File: config.mk
export PLATFORM = ihp-sg13g2
export DESIGN_NAME = instruction_fetch_unit
export DESIGN_NICKNAME = d
export VERILOG_FILES = /design/src/rtl/instruction_fetch_unit_pkg.sv /design/src/rtl/instruction_fetch_unit_output_stage.sv /design/src/rtl/instruction_fetch_unit.sv
export SDC_FILE = /design/constraint.sdc
export NUM_CORES = 1
export LEC_CHECK = 0
export BUFFER_PORTS_ARGS = -buffer_cell sg13g2_buf_2
export CAP_MARGIN = 5
export CORE_MARGIN = 20
export CORE_UTILIZATION = 52
export DETAILED_ROUTE_END_ITERATION = 12
export PLACE_DENSITY = 0.79
export SYNTH_ARGS = -nofsm -noshare
export SYNTH_HDL_FRONTEND = slang
export SYNTH_SLANG_ARGS = --single-unit
File: constraint.sdc
create_clock -name clk -period 1.85 [get_ports clk]
set_input_delay 0.185 -clock clk [delete_from_list [all_inputs] [get_ports clk]]
set_output_delay 0.185 -clock clk [all_outputs]
set_load 0.05 [all_outputs]
File: src/rtl/instruction_fetch_unit_pkg.sv
// Shared definitions for the fetch unit, instruction memory and decode.
package instruction_fetch_unit_pkg;

    localparam int L_DEFAULT = 16;
    localparam logic [L_DEFAULT-1:0] RESET_PC_DEFAULT = 16'h0000;

    typedef enum logic {
        FETCH  = 1'b0,
        HALTED = 1'b1
    } fetch_state_t;

endpackage

File: src/rtl/instruction_fetch_unit_output_stage.sv
// One-entry valid/ready register holding a fetched instruction and its PC.
module instruction_fetch_unit_output_stage
    import instruction_fetch_unit_pkg::*;
#(
    parameter int L = L_DEFAULT
) (
    input  logic         clk,
    input  logic         reset,
    input  logic         capture,
    input  logic         flush,
    input  logic         accept,
    input  logic [L-1:0] in_instruction,
    input  logic [L-1:0] in_pc,
    output logic         out_valid,
    output logic [L-1:0] out_instruction,
    output logic [L-1:0] out_pc
);

    logic         valid_r;
    logic [L-1:0] instruction_r;
    logic [L-1:0] pc_r;

    // Flush beats capture, capture beats drain; data is kept when the entry leaves.
    always_ff @(posedge clk or posedge reset) begin
        if (reset) begin
            valid_r       <= 1'b0;
            instruction_r <= '0;
            pc_r          <= '0;
        end else if (flush) begin
            valid_r <= 1'b0;
        end else if (capture) begin
            valid_r       <= 1'b1;
            instruction_r <= in_instruction;
            pc_r          <= in_pc;
        end else if (accept) begin
            valid_r <= 1'b0;
        end else begin
            valid_r <= valid_r;
        end
    end

    assign out_valid       = valid_r;
    assign out_instruction = instruction_r;
    assign out_pc          = pc_r;

endmodule

File: src/rtl/instruction_fetch_unit.sv
// Instruction fetch: owns the PC, drives the memory address and feeds decode
// through a one-entry output stage with redirect and halt/resume support.
module instruction_fetch_unit
    import instruction_fetch_unit_pkg::*;
#(
    parameter int         L        = L_DEFAULT,
    parameter logic [L-1:0] RESET_PC = L'(RESET_PC_DEFAULT),
    parameter int         COUNT_W  = 16
) (
    input  logic               clk,
    input  logic               reset,
    output logic [L-1:0]       imem_address,
    input  logic [L-1:0]       imem_instruction,
    output logic               out_valid,
    input  logic               out_ready,
    output logic [L-1:0]       out_instruction,
    output logic [L-1:0]       out_pc,
    input  logic               redirect_valid,
    input  logic [L-1:0]       redirect_target,
    input  logic               halt,
    output logic               halted,
    output logic [COUNT_W-1:0] fetch_count
);

    localparam logic [L-1:0]       PC_ONE    = {{(L-1){1'b0}}, 1'b1};
    localparam logic [COUNT_W-1:0] COUNT_ONE = {{(COUNT_W-1){1'b0}}, 1'b1};

    fetch_state_t       state_r;
    fetch_state_t       state_next_s;
    logic [L-1:0]       pc_r;
    logic [L-1:0]       pc_next_s;
    logic [COUNT_W-1:0] fetch_count_r;
    logic               out_valid_s;
    logic               accept_s;
    logic               slot_free_s;
    logic               capture_s;
    logic               flush_s;

    assign accept_s    = out_valid_s & out_ready;
    assign slot_free_s = ~out_valid_s | accept_s;

    // State and PC registers.
    always_ff @(posedge clk or posedge reset) begin
        if (reset) begin
            state_r <= FETCH;
            pc_r    <= RESET_PC;
        end else begin
            state_r <= state_next_s;
            pc_r    <= pc_next_s;
        end
    end

    // Next-state decode; redirect outranks halt in both states.
    always_comb begin
        state_next_s = state_r;
        pc_next_s    = pc_r;
        capture_s    = 1'b0;
        flush_s      = 1'b0;
        case (state_r)
            FETCH: begin
                if (redirect_valid) begin
                    pc_next_s = redirect_target;
                    flush_s   = 1'b1;
                end else if (halt) begin
                    state_next_s = HALTED;
                end else if (slot_free_s) begin
                    capture_s = 1'b1;
                    pc_next_s = pc_r + PC_ONE;
                end else begin
                    pc_next_s = pc_r;
                end
            end
            HALTED: begin
                if (redirect_valid) begin
                    pc_next_s    = redirect_target;
                    state_next_s = FETCH;
                    flush_s      = 1'b1;
                end else begin
                    state_next_s = HALTED;
                end
            end
            default: begin
                state_next_s = FETCH;
                pc_next_s    = RESET_PC;
                flush_s      = 1'b1;
            end
        endcase
    end

    // Retired-fetch counter; a handshake counts even when a redirect flushes the slot.
    always_ff @(posedge clk or posedge reset) begin
        if (reset) begin
            fetch_count_r <= '0;
        end else if (accept_s) begin
            fetch_count_r <= fetch_count_r + COUNT_ONE;
        end else begin
            fetch_count_r <= fetch_count_r;
        end
    end

    instruction_fetch_unit_output_stage #(
        .L(L)
    ) u_output_stage (
        .clk            (clk),
        .reset          (reset),
        .capture        (capture_s),
        .flush          (flush_s),
        .accept         (accept_s),
        .in_instruction (imem_instruction),
        .in_pc          (pc_r),
        .out_valid      (out_valid_s),
        .out_instruction(out_instruction),
        .out_pc         (out_pc)
    );

    assign imem_address = pc_r;
    assign out_valid    = out_valid_s;
    assign halted       = (state_r == HALTED);
    assign fetch_count  = fetch_count_r;

endmodule

Word-level counts from Yosys, hierarchy flattened
Index checks and enable logic that the tools add are counted.
{"block": "word_totals", "regBits": 66, "latchBits": 0, "mem_bits_rw": 0, "rom_bits": 0, "output_inout_bits": 66, "elab_cells": 36, "memories": 0}
{"block": "op_classes", "addsub": 2, "multipliers": 0, "div": 0, "order_cmp": 0, "eq_ne": 3, "shift": 0, "n_mux": 17, "n_bitwise": 5, "n_reduce_logical": 3}
{"cell": "$mux 16", "count": 4}
{"cell": "$add 16x1->16 const B", "count": 2}
{"cell": "$pmux 16 s2", "count": 1}
{"cell": "$mux 1", "count": 11}
{"cell": "$ne 3x3->1 const B", "count": 2}
{"cell": "$not 1->1", "count": 3}
{"cell": "$reduce_and 3->1", "count": 1}
{"cell": "$reduce_bool 3->1", "count": 1}
{"cell": "$ne 2x2->1 const B", "count": 1}
{"cell": "$pmux 1 s2", "count": 1}
{"cell": "$reduce_and 2->1", "count": 1}
{"cell": "$and 1x1->1", "count": 1}
{"cell": "$or 1x1->1", "count": 1}

Longest topological paths before layout
{"block": "logic_depth", "ltp_word": 8, "ltp_mapped": 6, "ltp_nobuf": 4}

Hierarchy
Synthesis repeated with hierarchy kept, for this count alone.
{"block": "hier_totals", "hier_cells": 262, "area_unflattened_um2": 5551.9}
{"mod": "instruction_fetch_unit", "instances": 1, "cells_per_inst": 188, "area_per_inst_um2": 3149.6}
{"mod": "instruction_fetch_unit_output_stage", "instances": 1, "cells_per_inst": 74, "area_per_inst_um2": 2402.3}

Worst setup path after synthesis
Ideal clock, no wire load.
{"block": "synth_timing", "kind": "reg2reg", "from": "register u_output_stage.valid_r, in the netlist u_output_stage.out_valid", "to": "register fetch_count_r[10], in the netlist fetch_count[10]", "setup_time_ps": 130, "arrival_time_ps": 1131, "t_required_ps": 1720, "path_slack_ps": 589, "path_stages_with_launch": 5, "n_path_buf": 0, "period_less_slack_ps": 1261, "path_cell_list": "dfrbpq_1 -> nand4_1 -> nor3_2 -> nand4_1 -> xnor2_1"}
{"block": "synth_between", "elab_chain_len": 1}
{"element": "start: declaration", "line_no": "instruction_fetch_unit_output_stage.sv:19", "text": "logic valid_r;"}
{"element": "start signal: assignment", "line_no": "instruction_fetch_unit_output_stage.sv:38", "text": "valid_r <= valid_r;"}
{"element": "$and 1x1->1", "line_no": "instruction_fetch_unit.sv:39", "text": "assign accept_s = out_valid_s & out_ready;"}
{"element": "end signal: assignment", "line_no": "instruction_fetch_unit.sv:95", "text": "fetch_count_r <= fetch_count_r + COUNT_ONE;"}
{"element": "end signal: assignment", "line_no": "instruction_fetch_unit.sv:97", "text": "fetch_count_r <= fetch_count_r;"}
{"element": "end: declaration", "line_no": "instruction_fetch_unit.sv:32", "text": "logic [COUNT_W-1:0] fetch_count_r;"}
Every way passes these cells.
A chain may end at the register's enable or synchronous reset.

Worst setup path after layout
{"block": "layout_timing", "from": "register state_r, in the netlist halted", "to": "register u_output_stage.instruction_r[13], in the netlist u_output_stage.out_instruction[13]"}
{"block": "layout_between", "elab_chain_len": 2}
{"element": "start: declaration", "line_no": "instruction_fetch_unit.sv:28", "text": "fetch_state_t state_r;"}
{"element": "start signal: assignment", "line_no": "instruction_fetch_unit.sv:48", "text": "state_r <= state_next_s;"}
{"element": "$mux 1", "line_no": "instruction_fetch_unit.sv:59", "text": "case (state_r)"}
{"element": "$reduce_and 2->1 (no line)"}
{"element": "end signal: assignment", "line_no": "instruction_fetch_unit_output_stage.sv:33", "text": "instruction_r <= in_instruction;"}
{"element": "end: declaration", "line_no": "instruction_fetch_unit_output_stage.sv:20", "text": "logic [L-1:0] instruction_r;"}
Every way passes these cells.

==> results.py <==
metrics = {
    "outcome": {
        "outcome": "finished with violations",
        "violations": "fanout limit",
    },
    "global_routing": {
        "track_usage_pct": 7.791,
        "grt_pass1_wl_um": 17190,
        "grt_overflow_total": 0,
        "antenna_found_initial": 0,
        "first_global_vias": 2514,
        "grt_start_max_net_pins": 17,
    },
    "clock_tree": {
        "clk_pin_slew_ps": 30,
        "cts_tree": "built",
        "ctsHoldBuffers": 0,
        "clk_root_buffer_cell": "buf_4",
        "cts_buffers": 17,
        "postCtsSetupBuffers": 0,
        "clk_latency_ps": 330,
        "htreeDepth": 4,
        "cts.sinks": 66,
        "post_cts_resized": 0,
        "clock_path_buffers": 2,
    },
    "final_layout": {
        "drive_above_1_share_pct": 30.17,
        "fin_util_pct": 69.25,
        "syn2layout_area_growth_pct": 27.66,
        "final_nets": 436,
        "antenna_cells": 0,
    },
    "detailed_routing": {
        "wl_metal4_um": 183,
        "drt-initial-drc-count": 96,
        "via_count": 2440,
        "wl_metal3_um": 5098,
        "ant_nets": 0,
        "vias_per_cell": 5.937,
        "drc": 0,
        "drtPass1Iterations": 4,
        "wl_metal2_um": 6079,
        "wl_um": 11380,
        "wl_per_cell_um": 27.69,
    },
    "synthesis": {
        "synthFlopType": "dfrbpq_1",
        "synthTopCellsByCount": "66 x dfrbpq_1, 34 x mux2_1, 21 x o21ai_1",
        "synth_compound_area_share_pct": 7.789,
        "netlist_area_sq_um": 5425,
        "postSynthCellCount": 262,
        "synthMostInstantiatedCell": "dfrbpq_1",
        "ys_ff_latch": 66,
        "muxShareOfSynthArea_pct": 11.37,
        "synth_area_per_cell_sq_um": 20.71,
        "yosysSeqAreaShare_pct": 59.60,
        "synth_xor_area_share_pct": 4.281,
        "yosysWarnings": 1,
        "synthSimpleGateAreaFrac_pct": 14.48,
        "synth_fp_nets": 299,
        "synth_top_area_share_pct": 59.60,
        "synth_area_leaders": "dfrbpq_1 60%, mux2_1 11%, xnor2_1 4.0%",
        "yosysUniqueCellTypes": 30,
        "synth_comb_area_leader": "simple AND/OR/NAND/NOR gates",
        "synth_largest_area_cell": "dfrbpq_1",
    },
    "timing": {
        "timing.final.ws_setup_ps": 452.7,
        "setup_viol": 0,
        "max-slew-margin-rel_pct": 83.94,
        "report.final.slew_viol_count": 0,
        "hold_ws_ps": 43.54,
        "worst_slew_pin_slew_ps": 402.7,
        "period_share_pct": 75.53,
        "hold_viol_final": 0,
        "finalCriticalPeriod_ps": 1397,
        "timing.fmax_mhz": 715.7,
        "drv_fanout": 1,
        "clock-skew-final_ps": 3.183,
        "grt_setup_unrepaired": "false",
        "fin_setup_tns_ps": 0,
    },
    "placement": {
        "dp_hpwl_um": 8911,
        "port_buffers": 102,
        "place_congestion": 0.5178,
        "place_ws_ps": 406.6,
    },
    "critical_path": {
        "worstSetupEndpoint": "u_output_stage.out_instruction[13]",
        "crit_type": "reg2reg",
        "r2r_start": "halted",
        "critPathArrivalTime_ps": 1610,
        "reg2reg_slack_ps": 450,
        "cp_max_fo": 8,
        "critical_path.startpoint": "halted",
        "r2r_cells": 5,
        "worstReg2RegEnd": "u_output_stage.out_instruction[13]",
        "critPathLaunchType": "register",
        "cp.required_ps": 2060,
        "end_kind": "register",
    },
    "power": {
        "p_leak_nw": 240.9,
        "powerDensity_nw_per_um2": 645.9,
        "peakVddDrop_mv": 3.958,
        "finalPower_mw": 4.473,
    },
    "floorplanning": {
        "ioPinCount": 103,
        "die_h_um": 142.1,
        "tapcell.inserted": 0,
        "dieWidth_um": 142.1,
        "core-area_sq_um": 10000,
        "die_area_sq_um": 20200,
        "row_count": 26,
        "start_util_pct": 54.25,
    },
    "run": {
        "cap_violations": 0,
    },
    "min_path": {
        "hold_class": "in2reg",
    },
}
## cell type report
type,count,area [sq um]
Sequential cell,66,3233
Clock buffer,17,391.9
Timing Repair Buffer,129,1123
Fill cell,461,3075
Inverter,8,43.55
Multi-Input combinational cell,177,2058
Clock inverter,14,76.20
## how the worst min path moves through the flow
stage | from | to | slack [ps] | cells after the start
after floorplan | redirect_target[9] | imem_address[9] | 300 | 2
after global placement | fetch_count[15] | fetch_count[15] | 270 | 1
after detailed placement | fetch_count[15] | fetch_count[15] | 280 | 1
after CTS | imem_instruction[1] | u_output_stage.out_instruction[1] | 40 | 2
after global routing | imem_instruction[14] | u_output_stage.out_instruction[14] | 30 | 2
final | imem_instruction[1] | u_output_stage.out_instruction[1] | 40 | 2
## sequential cells by signal (all words and copies together), names as in the netlist
| register | count |
|---|---|
| halted | 1 |
| u_output_stage.out_pc | 16 |
| u_output_stage.out_instruction | 16 |
| imem_address | 16 |
| u_output_stage.out_valid | 1 |
| fetch_count | 16 |
## logic make-up (layout without fill, tap and decap cells)
kind of cell | after synthesis | after routing
simple gates | 84 | 84
flops | 66 | 66
mux | 34 | 34
xor+xnor | 16 | 16
buf+inv | 19 | 168
compound gates | 43 | 43
## worst max-delay path, stage by stage (launching register included)
cell and delay [ps]:
dfrbpq_1 220, or2_1 180, nor3_1 170, buf_1 240
buf_1 260, mux2_1 220
## power by group
group,switching (mW),internal (mW)
sequential,0.145,2.26
combinational,0.663,0.315
clock,0.415,0.673
## layout by cell type, fill, tap and decap left out, types with 3 or more instances in the layout
cell type,Yosys,layout
buf_2,6,103
buf_8,0,16
nand2_1,17,17
a21oi_1,11,11
nand3_1,12,12
nor2_1,17,17
inv_1,8,22
or4_1,3,3
buf_1,5,26
nand2b_1,5,5
dfrbpq_1,66,66
nand4_1,10,10
a21o_1,3,3
xnor2_1,15,15
and2_1,5,5
mux2_1,34,34
o21ai_1,21,21
a22oi_1,6,6
## per-stage QoR
stage,instances,area (sq um)
floorplan,262,5425
global placement,380,6457
detailed placement,380,6457
CTS,411,6926
global route,411,6926
finish,411,6926
## layer usage
| metal | global-route usage (%) | up-vias | share of wire (%) |
|---|---|---|---|
| Metal1 | - | 1269 | - |
| Metal2 | 19.90 | 1115 | 53 |
| Metal4 | 0 | 6 | 1.6 |
| Metal5 | 0 | - | 0.16 |
| Metal3 | 12.21 | 50 | 45 |
Power figures use the tool's default switching activity.
